File: config.mk
export PLATFORM = ihp-sg13g2
export DESIGN_NAME = spi_ram_arbiter
export DESIGN_NICKNAME = d
export VERILOG_FILES = /design/src/rtl/spi_ram_arbiter.sv
export SDC_FILE = /design/constraint.sdc
export NUM_CORES = 1
export LEC_CHECK = 0
export ABC_CLOCK_PERIOD_IN_PS = 960
export BUFFER_PORTS_ARGS = -buffer_cell sg13g2_buf_2
export CORE_AREA = 18 18 81 84
export CTS_CLUSTER_SIZE = 8
export DETAILED_ROUTE_END_ITERATION = 10
export DIE_AREA = 0 0 99 102
export PLACE_DENSITY = 0.51
export SYNTH_ARGS = -nofsm -noshare
export SYNTH_HDL_FRONTEND = slang
export SYNTH_SLANG_ARGS = --single-unit
File: constraint.sdc
create_clock -name clk -period 0.96 [get_ports clk]
set_clock_uncertainty 0.2 [all_clocks]
set_input_delay 0.144 -clock clk [delete_from_list [all_inputs] [get_ports clk]]
set_output_delay 0.144 -clock clk [all_outputs]
set_load 0.005 [all_outputs]
File: src/rtl/spi_ram_arbiter.sv
// Round-robin, whole-transaction arbiter sharing one SPI RAM pin set between two requesters.
// Optional ownership watchdog is compiled in when ARB_TIMEOUT_EN is defined.
module spi_ram_arbiter #(
  parameter int MIN_DESELECT = 2,
  parameter int TIMEOUT      = 4096
) (
  input  logic       clk,
  input  logic       rst,
  input  logic       req0_select,
  input  logic       req0_mosi,
  input  logic       req0_clk_en,
  output logic       req0_miso,
  output logic       req0_wait,
  input  logic       req1_select,
  input  logic       req1_mosi,
  input  logic       req1_clk_en,
  output logic       req1_miso,
  output logic       req1_wait,
  output logic       spi_select,
  output logic       spi_mosi,
  output logic       spi_clk_en,
  input  logic       spi_miso,
  output logic [1:0] grant,
  output logic       timeout_err
);

  localparam int GAP_W = (MIN_DESELECT > 1) ? $clog2(MIN_DESELECT) : 1;

  if (MIN_DESELECT < 1 || TIMEOUT < 1) begin : g_param_check
    $error("spi_ram_arbiter: MIN_DESELECT and TIMEOUT must be >= 1");
  end

  typedef enum logic [1:0] {IDLE, OWN0, OWN1, GAP} state_t;

  state_t           state, state_nx;
  logic [GAP_W-1:0] gap_cnt, gap_cnt_nx;
  logic             last, last_nx;
  logic             select_nx, mosi_nx, clk_en_nx;
  logic [1:0]       grant_nx;
  logic [1:0]       eligible;
  logic             pick;
  logic             owning, own_select, own_mosi, own_clk_en;
  logic             timeout_hit;

  assign owning     = (state == OWN0) || (state == OWN1);
  assign own_select = (state == OWN1) ? req1_select : req0_select;
  assign own_mosi   = (state == OWN1) ? req1_mosi   : req0_mosi;
  assign own_clk_en = (state == OWN1) ? req1_clk_en : req0_clk_en;

  // pick = 1 selects req1; on contention the requester not granted last wins
  assign pick = eligible[1] & (~eligible[0] | ~last);

  assign req0_miso = grant[0] & spi_miso;
  assign req1_miso = grant[1] & spi_miso;
  assign req0_wait = !req0_select && !grant[0];
  assign req1_wait = !req1_select && !grant[1];

`ifdef ARB_TIMEOUT_EN
  localparam int TO_W = (TIMEOUT > 1) ? $clog2(TIMEOUT) : 1;

  logic [TO_W-1:0] own_cnt;
  logic [1:0]      locked;
  logic            err;

  // A natural release on the final cycle is not counted as a timeout
  assign timeout_hit = owning && !own_select && (own_cnt == TO_W'(TIMEOUT - 1));
  assign eligible    = ~{req1_select, req0_select} & ~locked;
  assign timeout_err = err;

  // A timed-out requester stays locked out until it has raised select once
  always_ff @(posedge clk or posedge rst) begin
    if (rst) begin
      own_cnt <= '0;
      locked  <= 2'b00;
      err     <= 1'b0;
    end else begin
      own_cnt   <= owning ? own_cnt + TO_W'(1) : '0;
      err       <= err | timeout_hit;
      locked[0] <= (timeout_hit && state == OWN0) || (locked[0] && !req0_select);
      locked[1] <= (timeout_hit && state == OWN1) || (locked[1] && !req1_select);
    end
  end
`else
  assign timeout_hit = 1'b0;
  assign eligible    = ~{req1_select, req0_select};
  assign timeout_err = 1'b0;
`endif

  always_ff @(posedge clk or posedge rst) begin
    if (rst) begin
      state      <= IDLE;
      grant      <= 2'b00;
      spi_select <= 1'b1;
      spi_mosi   <= 1'b0;
      spi_clk_en <= 1'b0;
      gap_cnt    <= '0;
      last       <= 1'b1;
    end else begin
      state      <= state_nx;
      grant      <= grant_nx;
      spi_select <= select_nx;
      spi_mosi   <= mosi_nx;
      spi_clk_en <= clk_en_nx;
      gap_cnt    <= gap_cnt_nx;
      last       <= last_nx;
    end
  end

  always_comb begin
    state_nx   = state;
    grant_nx   = grant;
    select_nx  = spi_select;
    mosi_nx    = spi_mosi;
    clk_en_nx  = spi_clk_en;
    gap_cnt_nx = gap_cnt;
    last_nx    = last;
    case (state)
      IDLE: begin
        // The winner's first bit is loaded on the grant edge so pins lag by one cycle
        if (|eligible) begin
          state_nx  = pick ? OWN1 : OWN0;
          grant_nx  = pick ? 2'b10 : 2'b01;
          last_nx   = pick;
          select_nx = 1'b0;
          mosi_nx   = pick ? req1_mosi   : req0_mosi;
          clk_en_nx = pick ? req1_clk_en : req0_clk_en;
        end
      end
      OWN0, OWN1: begin
        if (own_select || timeout_hit) begin
          state_nx   = GAP;
          grant_nx   = 2'b00;
          select_nx  = 1'b1;
          clk_en_nx  = 1'b0;
          gap_cnt_nx = GAP_W'(MIN_DESELECT - 1);
        end else begin
          select_nx = 1'b0;
          mosi_nx   = own_mosi;
          clk_en_nx = own_clk_en;
        end
      end
      GAP: begin
        // Together with the IDLE cycle this holds select high MIN_DESELECT cycles
        select_nx = 1'b1;
        clk_en_nx = 1'b0;
        if (gap_cnt <= GAP_W'(1)) state_nx = IDLE;
        if (gap_cnt != '0) gap_cnt_nx = gap_cnt - GAP_W'(1);
      end
      default: state_nx = IDLE;
    endcase
  end

endmodule

File: ihp-sg13g2_excerpts/config.mk
# Some lines of ihp-sg13g2/config.mk
# A value set with ?= is a default, which the design's own settings replace.
export DONT_USE_CELLS += \
sg13g2_lgcp_1 \
sg13g2_sighold \
sg13g2_slgcp_1 \
sg13g2_dfrbp_2
export MIN_ROUTING_LAYER    ?= Metal2
export MAX_ROUTING_LAYER    ?= Metal5
File: ihp-sg13g2_excerpts/tech.lef
# Some lines of ihp-sg13g2/lef/sg13g2_tech.lef
LAYER Metal1
  TYPE ROUTING ;
  DIRECTION HORIZONTAL ;
  PITCH 0.42 ;
  WIDTH 0.16 ;
END Metal1
LAYER Metal2
  TYPE ROUTING ;
  DIRECTION VERTICAL ;
  PITCH 0.48 ;
  WIDTH 0.20 ;
END Metal2
LAYER Metal3
  TYPE ROUTING ;
  DIRECTION HORIZONTAL ;
  PITCH 0.42 ;
  WIDTH 0.20 ;
END Metal3
LAYER Metal4
  TYPE ROUTING ;
  DIRECTION VERTICAL ;
  PITCH 0.48 ;
  WIDTH 0.20 ;
END Metal4
LAYER Metal5
  TYPE ROUTING ;
  DIRECTION HORIZONTAL ;
  PITCH 0.42 ;
  WIDTH 0.20 ;
END Metal5
# Some lines of ihp-sg13g2/lef/sg13g2_stdcell.lef
SITE CoreSite
  CLASS CORE ;
  SIZE 0.48 BY 3.78 ;
END CoreSite
File: ihp-sg13g2_excerpts/setRC.tcl
# Some lines of ihp-sg13g2/setRC.tcl
# kohm/um and pF/um, for estimates until the routed wires are extracted.
set_layer_rc -layer Metal2 -resistance 2.53519E-03 -capacitance 1.69121E-04
set_layer_rc -layer Metal3 -resistance 1.54329E-03 -capacitance 1.82832E-04
set_layer_rc -layer Metal4 -resistance 6.31424E-04 -capacitance 1.66454E-04
set_layer_rc -layer Metal5 -resistance 6.84051E-04 -capacitance 8.57431E-05
set_wire_rc -signal -resistance 2.07259E-03 -capacitance 1.73072E-04
set_wire_rc -clock -resistance 2.48603E-03 -capacitance 1.44812E-04
File: ihp-sg13g2_excerpts/cells.lib
/* An excerpt, not the whole library; the values are those that the flow read. Cells: for some kinds
   of gate, the type with the most instances after synthesis of the first run. Some cells of the
   worst setup path after synthesis of the first run are included. Some of that path's arcs have
   their delay table, in full. The other tables are samples, cut to their first index points.
   Everything else is left out. */
/* ihp-sg13g2/lib/sg13g2_stdcell_typ_1p20V_25C.lib */
library (sg13g2_stdcell_typ_1p20V_25C) {
  delay_model : table_lookup;
  capacitive_load_unit (1,pf);
  leakage_power_unit : "1pW";
  time_unit : "1ns";
  voltage_unit : "1V";
  nom_temperature : 25;
  nom_voltage : 1.2;
  operating_conditions (sg13g2_stdcell_typ_1p20V_25C) {
    process : 1;
    temperature : 25;
    voltage : 1.2;
  }
  power_lut_template (POWER_7x7ds1) {
    variable_1 : input_transition_time;
    variable_2 : total_output_net_capacitance;
  }
  lu_table_template (TIMING_DELAY_7x7ds1) {
    variable_1 : input_net_transition;
    variable_2 : total_output_net_capacitance;
  }
  power_lut_template (passive_POWER_7x1ds1) {
    variable_1 : input_transition_time;
  }
  cell (sg13g2_a22oi_1) {
    area : 10.8486;
    cell_leakage_power : 138.865;
    pin (Y) {
      direction : "output";
      function : "!((A1*A2)+(B1*B2))";
      internal_power () {
        related_pin : "B2";
        rise_power (POWER_7x7ds1) {
          index_1 ("0.0186, 0.0966, 0.174");
          index_2 ("0.001, 0.0234, 0.039");
          values ( \
            "0.00281697, 0.00308297, 0.00307013", \
            "0.0025287, 0.00283682, 0.00290259", \
            "0.00258575, 0.00281569, 0.0028064" \
          );
        }
      }
    }
    pin (A1) {
      direction : "input";
      capacitance : 0.00310361;
    }
    pin (A2) {
      direction : "input";
      capacitance : 0.00309569;
    }
    pin (B1) {
      direction : "input";
      capacitance : 0.00303787;
    }
    pin (B2) {
      direction : "input";
      capacitance : 0.00301539;
    }
  }
  cell (sg13g2_dfrbpq_1) {
    area : 48.9888;
    cell_leakage_power : 510.516;
    pin (Q) {
      direction : "output";
      function : "IQ";
      timing () {
        related_pin : "CLK";
        timing_sense : non_unate;
        timing_type : rising_edge;
        cell_rise (TIMING_DELAY_7x7ds1) {
          index_1 ("0.0186, 0.0966, 0.174, 0.3294, 0.6408, 1.263, 2.5074");
          index_2 ("0.001, 0.0234, 0.039, 0.0648, 0.108, 0.18, 0.3");
          values ( \
            "0.156312, 0.221556, 0.264872, 0.336742, 0.456284, 0.655461, 0.98727", \
            "0.193883, 0.259702, 0.303134, 0.374646, 0.494267, 0.693571, 1.02603", \
            "0.219552, 0.28525, 0.328671, 0.400172, 0.519756, 0.718981, 1.05283", \
            "0.258003, 0.323679, 0.367198, 0.438686, 0.558207, 0.75734, 1.0894", \
            "0.313349, 0.378983, 0.422406, 0.494019, 0.613563, 0.812697, 1.14462", \
            "0.389671, 0.455303, 0.498808, 0.570266, 0.689911, 0.889149, 1.22102", \
            "0.492522, 0.55849, 0.601935, 0.673454, 0.793027, 0.992345, 1.32417" \
          );
        }
      }
    }
    pin (CLK) {
      direction : "input";
      capacitance : 0.00276968;
      internal_power () {
        rise_power (passive_POWER_7x1ds1) {
          index_1 ("0.0186, 0.0966, 0.174");
          values ( \
            "0.0110468, 0.0106605, 0.0106869" \
          );
        }
      }
    }
    pin (D) {
      direction : "input";
      capacitance : 0.00141962;
    }
    pin (RESET_B) {
      direction : "input";
      capacitance : 0.00508666;
    }
    ff (IQ,IQN) {
      clear : "RESET_B'";
      clocked_on : "CLK";
      next_state : "D";
    }
  }
  cell (sg13g2_inv_1) {
    area : 5.4432;
    cell_leakage_power : 63.0032;
    pin (Y) {
      direction : "output";
      function : "!(A)";
    }
    pin (A) {
      direction : "input";
      capacitance : 0.00286745;
    }
  }
  cell (sg13g2_nor2b_1) {
    area : 9.072;
    pin (Y) {
      direction : "output";
      function : "!(A+!B_N)";
      timing () {
        related_pin : "B_N";
        timing_sense : positive_unate;
        timing_type : combinational;
        cell_rise (TIMING_DELAY_7x7ds1) {
          index_1 ("0.0186, 0.0966, 0.174, 0.3294, 0.6408, 1.263, 2.5074");
          index_2 ("0.001, 0.0234, 0.039, 0.0648, 0.108, 0.18, 0.3");
          values ( \
            "0.0718906, 0.203199, 0.292994, 0.441362, 0.689935, 1.10338, 1.79305", \
            "0.105429, 0.236985, 0.327056, 0.475574, 0.724119, 1.13847, 1.82787", \
            "0.126989, 0.258726, 0.348764, 0.49739, 0.746092, 1.15988, 1.85035", \
            "0.15766, 0.290193, 0.380441, 0.529099, 0.777586, 1.19165, 1.88131", \
            "0.199678, 0.335331, 0.425212, 0.574097, 0.822785, 1.23694, 1.92687", \
            "0.257633, 0.399417, 0.489182, 0.638048, 0.887326, 1.3009, 1.99071", \
            "0.33249, 0.488753, 0.578974, 0.728364, 0.977157, 1.39116, 2.08124" \
          );
        }
      }
    }
    pin (A) {
      direction : "input";
      capacitance : 0.00292348;
    }
    pin (B_N) {
      direction : "input";
      capacitance : 0.00226593;
    }
  }
}
# Use of the excerpt's cells after synthesis of the first run
[synth_cell_usage]
columns = ["cell_type", "n", "total_area_um2"]
rows = [
  ["dfrbpq_1", 8, 391.9],
  ["inv_1", 7, 38.1],
  ["a22oi_1", 5, 54.2],
  ["nor2b_1", 2, 18.1],
  ["types not in the excerpt (19)", 43, 451.8],
  ["all cells", 65, 954.2],
]

# Slew, load and delay along the worst setup path after synthesis of the first run
# Ideal clock, no wire load.
[synth_path_start]
kind = "reg-to-reg"
launch_clock_arrival_ns = 0.0000
[synth_arcs]
columns = ["cell_type", "arc", "edge_in_out", "input_slew_ns", "output_load_pF", "cell_delay_ns"]
rows = [
  ["dfrbpq_1", "CLK->Q", "rise->rise", 0.0000, 0.0176, 0.1956],
  ["nor2b_1", "B_N->Y", "rise->rise", 0.0809, 0.0061, 0.1285],
  ["nor3_1", "C->Y", "rise->fall", 0.0691, 0.0023, 0.0428],
  ["or4_1", "D->X", "fall->fall", 0.0267, 0.0059, 0.1623],
  ["a21oi_2", "A1->Y", "fall->rise", 0.0512, 0.0014, 0.0542],
]
[synth_capture]
t_arrival_ns = 0.5833
required_time_ns = 0.6388
path_slack_ns = 0.0555

==> impl_metrics.tcl, run 1 <==
set metrics [dict create \
    slowest_delay_ns 0.22 \
    drv_cap 0 \
    postRouteAntennaNets 0 \
    wl_per_cell_um 21.9 \
    start_util_pct 23.8 \
    placed_area_um2 1130 \
    final_area_um2 1220 \
    crit_required_ns 0.78 \
    firstDrtPassIters 4 \
    drv_fanout 0 \
    worstSetupEndpointType "flip-flop" \
    cts_tree "done" \
    die_y_um 102 \
    drc 0 \
    max_freq_ghz 1.06 \
    cp.buffers_inverters 2 \
    worst_ep_arrival_time_ns 0.76 \
    nets 109 \
    antenna_found_initial 0 \
    wirelength_mm 2.15 \
    synth_compound_area_share_pct 19.8 \
    taps 0 \
    cts_hold_buf 0 \
    via_per_inst 5.46 \
    synthSimpleGateAreaFrac_pct 24.0 \
    drt_iter0_drc 42 \
    metal4WireLength_um 74 \
    ctsHtreeMaxLevel 1 \
    synth_area_um2 954 \
    grt_first_pass_wirelength_mm 3.38 \
    drive_above_1_share_pct 33.7 \
    crit_slowest_cell "dfrbpq_2" \
    p_leak_uw 0.178 \
    rsz0062_at_grt "true" \
    crit_type "flip-flop to flip-flop" \
    dp_hpwl_mm 1.73 \
    startpoint_type "flip-flop" \
    min_path_type "primary input to flip-flop" \
    vias 535 \
    avgSynthCellArea_um2 14.7 \
    status "complete, no violations" \
    overflow 0 \
    track_usage_pct 3.16 \
    core_um2 4010 \
    critical_path.cell_chain "nand2b_2 -> buf_2 -> buf_1 -> a22oi_1" \
    period_share_pct 98.4 \
    min_period_ns 0.945 \
    clkTransAtPathRegs_ns 0.05 \
    top_layer_used "Metal4" \
    finalSetupViolCount 0 \
    port_buffers 17 \
    ys_seq_area_share_pct 41.1 \
    grt_pass1_vias 532 \
    syn-num-nets 74 \
    pin_count 19 \
    syn_inst 65 \
    cts-buffers-inserted 3 \
    powerDensity_nw_per_um2 1260 \
    clock_sinks 8 \
    routed-wl-metal3_um 912 \
    slew_headroom_pct 90.0 \
    die_area_um2 10100 \
    synth_comb_area_leader "simple AND/OR/NAND/NOR gates" \
    gp_congestion 0.455 \
    setup-tns-final_ns 0 \
    synthMuxAreaShare_pct 0 \
    clk_path_buf_depth 2 \
    hold_violations 0 \
    die_x_um 99 \
    crit_family "flip-flops" \
    cp_max_fo 8 \
    syn2layout_area_growth_pct 27.4 \
    finalMaxSlewViolations 0 \
    wl_metal2_mm 1.16 \
    worst_pin_slew_ns 0.250 \
    fillers 284 \
    synth_warnings 1 \
    ys_types 23 \
    grt_max_degree 9 \
    ir_drop_mv 4.60 \
    row_count 17 \
    cts-root-buf "buf_2" \
    synth_seq_cells 8 \
    post_synth_xor_area_fraction_pct 1.52 \
    clk_latency_ns 0.15 \
    diodes 0 \
]
synth_stat cells:
cell	count	share of area (%)
nand2_1	4	3.0
a21oi_1	5	4.8
nor4_1	1	1.1
inv_1	7	4.0
and2_1	3	2.9
nor2b_1	2	1.9
buf_1	1	0.76
o21ai_1	4	3.8
nor3_1	3	2.9
nand2b_1	3	2.9
nand3_1	1	0.95
nor2_1	4	3.0
tielo	1	0.76
or4_1	1	1.5
nor2_2	2	2.3
xnor2_1	1	1.5
buf_8	3	7.4
inv_2	1	0.76
nand2b_2	1	1.5
a22oi_1	5	5.7
a21o_1	3	4.0
dfrbpq_1	8	41
a21oi_2	1	1.5
worst register-to-register path: stages (launching register included):
cell and delay (ns):
dfrbpq_2 0.22, nand2b_2 0.13, buf_2 0.10, buf_1 0.07
a22oi_1 0.09
cell families (layout without fill, tap and decap cells):
kind of cell,Yosys count,after routing
compound gates,18,18
buf+inv,12,45
xor+xnor,1,1
flops,8,8
other cells,1,1
simple gates,25,25
repair_timing:
| action | CTS | global route |
|---|---|---|
| pin swaps | 0 | 5 |
| gates cloned | 0 | 0 |
| setup buffers | 0 | 3 |
| resized for setup | 3 | 4 |
| endpoints found under the setup margin | 5 | 5 |
| hold endpoints to repair | 0 | 0 |
placed cells by master, fill, tap and decap left out, drive strengths merged:
cell	count
buf	37
inv	8
dfrbpq	8
a21oi	6
nor2	6
a22oi	5
o21ai	4
nand2	4
nand2b	4
a21o	3
and2	3
nor3	3
nor2b	2
nand3	1
xnor2	1
nor4	1
or4	1
tielo	1
per-stage QoR:
step | cells | hold WS, ns | utilization, % | setup WS (ns) | total power, uW
2_1_floorplan | 65 | 0.0765 | - | 0.0555 | 1160
6_report | 98 | 0.0155 | 30.3 | 0.0153 | 1530
4_1_cts | 95 | 0.0106 | 29.2 | 0.0124 | 1500
3_3_place_gp | 92 | 0.0974 | 28.3 | -0.0212 | 1340
3_5_place_dp | 92 | 0.101 | 28.3 | -0.0219 | 1340
5_1_grt | 98 | 0.0265 | 30.3 | -0.0168 | 1640
worst paths after layout:
path / start / end / slack, ns / depth (start not counted)
max reg2reg: state[0] / state[0] / 0.02 / 4
min in group asynchronous: rst / state[1] / 0.20 / 2
max: state[0] / state[0] / 0.02 / 4
max in group asynchronous: rst / spi_mosi / 0.34 / 2
min reg2reg: spi_mosi / spi_mosi / 0.11 / 2
min: req0_mosi / spi_mosi / 0.02 / 4
layer usage:
metal,GRT usage (%),vias to the layer above
Metal4,0.188,0
Metal5,0,-
Metal1,-,290
Metal3,4.46,13
Metal2,8.42,232
state kept, by name, summed over array words and instances, names as in the netlist:
| name | count |
|---|---|
| grant | 2 |
| spi_select | 1 |
| state | 2 |
| spi_mosi | 1 |
| spi_clk_en | 1 |
| last | 1 |
layout make-up:
type	count	area, um^2	share of cell area [%]
multi-input cells	44	459	37.8
inverters	8	45.4	3.73
repair buffers	34	281	23.1
clock buffers	3	27.2	2.24
tie cells	1	7.26	0.597
flip-flops and latches	8	396	32.5
power by group:
group          internal (uW)  switching [uW]
Clock                   62.0            76.9
Combinational            328             314
Sequential               667            84.1
Total                   1060             475
Note: power is estimated with default switching activity, not from simulation.
==> inputs of run 2 (changes only) <==
Settings changed: BUFFER_PORTS_ARGS -buffer_cell sg13g2_buf_2 to default, DONT_BUFFER_PORTS from default to 1, PLACE_DENSITY 0.51 to 0.45.
==> impl_metrics.tcl, run 2 (same netlist as run 1, synthesis figures left out) <==
set metrics [dict create \
    min_path_type "primary input to flip-flop" \
    instances_no_fill 77 \
    cp_max_fo 8 \
    die_area_um2 10100 \
    drive_above_1_share_pct 23.4 \
    vias 469 \
    sw_frac_of_total_pct 30.6 \
    worstSetupEndpointType "flip-flop" \
    cts_tree "done" \
    reg_top3 "grant: 2 flops, state: 2 flops" \
    status "finished, violations left" \
    failed_checks "negative hold slack" \
    min_period_ns 0.935 \
    power_frac_comb_pct 35.4 \
    max_freq_ghz 1.07 \
    rsz0062_at_grt "true" \
    clock_sinks 8 \
    antenna_found_initial 0 \
    powerDensity_nw_per_um2 1380 \
    drc 0 \
    fillers 286 \
    dp_hpwl_mm 1.55 \
    wl_per_cell_um 26.7 \
    finalSetupViolCount 0 \
    p_leak_uw 0.188 \
    timing.rr.start "state[0]" \
    worst_pin_slew_ns 0.235 \
    ir_drop_mv 4.03 \
    overflow 0 \
    cts-buffers-inserted 3 \
    crit_type "flip-flop to flip-flop" \
    grt_max_degree 10 \
    min-delay-start "req1_select" \
    internal_power_uw 996 \
    grt_pass1_vias 470 \
    worst_ep_arrival_time_ns 0.79 \
    die_x_um 99 \
    drv_fanout 0 \
    pin_count 19 \
    hold_violations 6 \
    clk_path_buf_depth 2 \
    cts_hold_buf 2 \
    dp.cells 70 \
    taps 0 \
    die_y_um 102 \
    track_usage_pct 2.93 \
    critical_path.cell_chain "nand2b_2 -> a22oi_1 -> nand2b_1 -> a21o_1" \
    clkTransAtPathRegs_ns 0.05 \
    startpoint "state[0]" \
    finalMaxSlewViolations 0 \
    core_um2 4010 \
    startpoint_type "flip-flop" \
    fin_util_pct 26.0 \
    drt_iter0_drc 60 \
    grt_first_pass_wirelength_mm 3.09 \
    clk_latency_ns 0.16 \
    diodes 0 \
    firstDrtPassIters 4 \
    ctsHtreeMaxLevel 1 \
    via_per_inst 6.09 \
    slowest_delay_ns 0.23 \
    crit_required_ns 0.81 \
    crit_slowest_cell "dfrbpq_2" \
    drv_cap 0 \
    period_share_pct 97.4 \
    p_clk_share_pct 9.7 \
    cts-root-buf "buf_2" \
    switching_power_uw 440 \
    wirelength_mm 2.06 \
    nets 88 \
    syn2layout_area_growth_pct 9.32 \
    postRouteAntennaNets 0 \
    start_util_pct 23.8 \
    port_buffers 0 \
    row_count 17 \
    holdWs_ns -0.0847 \
    gp_congestion 0.452 \
    slew_headroom_pct 90.6 \
    final_cell_mix "7 x inv_1, 7 x buf_2, 7 x buf_1" \
    seqPwrFrac_pct 54.9 \
]
-- run 2: routing by layer --
| layer | wire length [um] | track usage [%] |
|---|---|---|
| Metal2 | 1200 | 8.23 |
| Metal3 | 813 | 3.94 |
| Metal4 | 42 | 0 |
| Metal5 | 0 | 0 |
-- run 2: area by class of cell --
type | count | area [um^2] | share of cell area [%]
clock buffers | 3 | 27.2 | 2.61
flip-flops and latches | 8 | 397 | 38.1
inverters | 8 | 45.4 | 4.35
repair buffers | 13 | 120 | 11.5
tie cells | 1 | 7.26 | 0.696
multi-input cells | 44 | 446 | 42.8
-- run 2: power groups by stage --
| stage | clock network, uW | registers (uW) | logic [uW] |
|---|---|---|---|
| 2_1_floorplan | 0 | 720 | 445 |
| 5_1_grt | 156 | 806 | 575 |
| 4_1_cts | 142 | 782 | 471 |
| 3_5_place_dp | 0 | 780 | 463 |
| 3_3_place_gp | 0 | 776 | 475 |
| 6_report | 139 | 789 | 509 |
-- run 2: metrics by stage --
stage          area (um^2)  TNS [ns]  setup WS (ns)  total power, uW
2_1_floorplan          954         0         0.0555             1160
5_1_grt               1040   -0.0405        -0.0186             1540
6_report              1040         0         0.0251             1440
4_1_cts               1010         0        0.00360             1400
3_5_place_dp           943   -0.0105        -0.0105             1240
3_3_place_gp           943  -0.00144       -0.00144             1250
-- run 2: worst max-delay path, delay by kind of cell (launching register included) --
| family | cells | cell delay [ns] |
|---|---|---|
| AO/OA/AOI/OAI | 2 | 0.20 |
| flip-flops | 1 | 0.23 |
| AND/OR/NAND/NOR | 2 | 0.21 |
-- run 2: worst paths after layout --
path,depth (start not counted),slack (ns),end
hold reg to reg,2,0.11,spi_mosi
setup reg to reg,4,0.03,grant[1]
setup / recovery,4,0.03,grant[1]
max in group asynchronous,1,0.42,state[0]
hold / removal,2,-0.08,grant[1]
min in group asynchronous,1,0.11,last
-- run 2: what timing repair did --
action,in CTS,in global routing
endpoints found under the hold margin,7,4
pin swaps,0,7
setup buffers,0,2
resized for setup,2,7
setup endpoints to repair,2,4
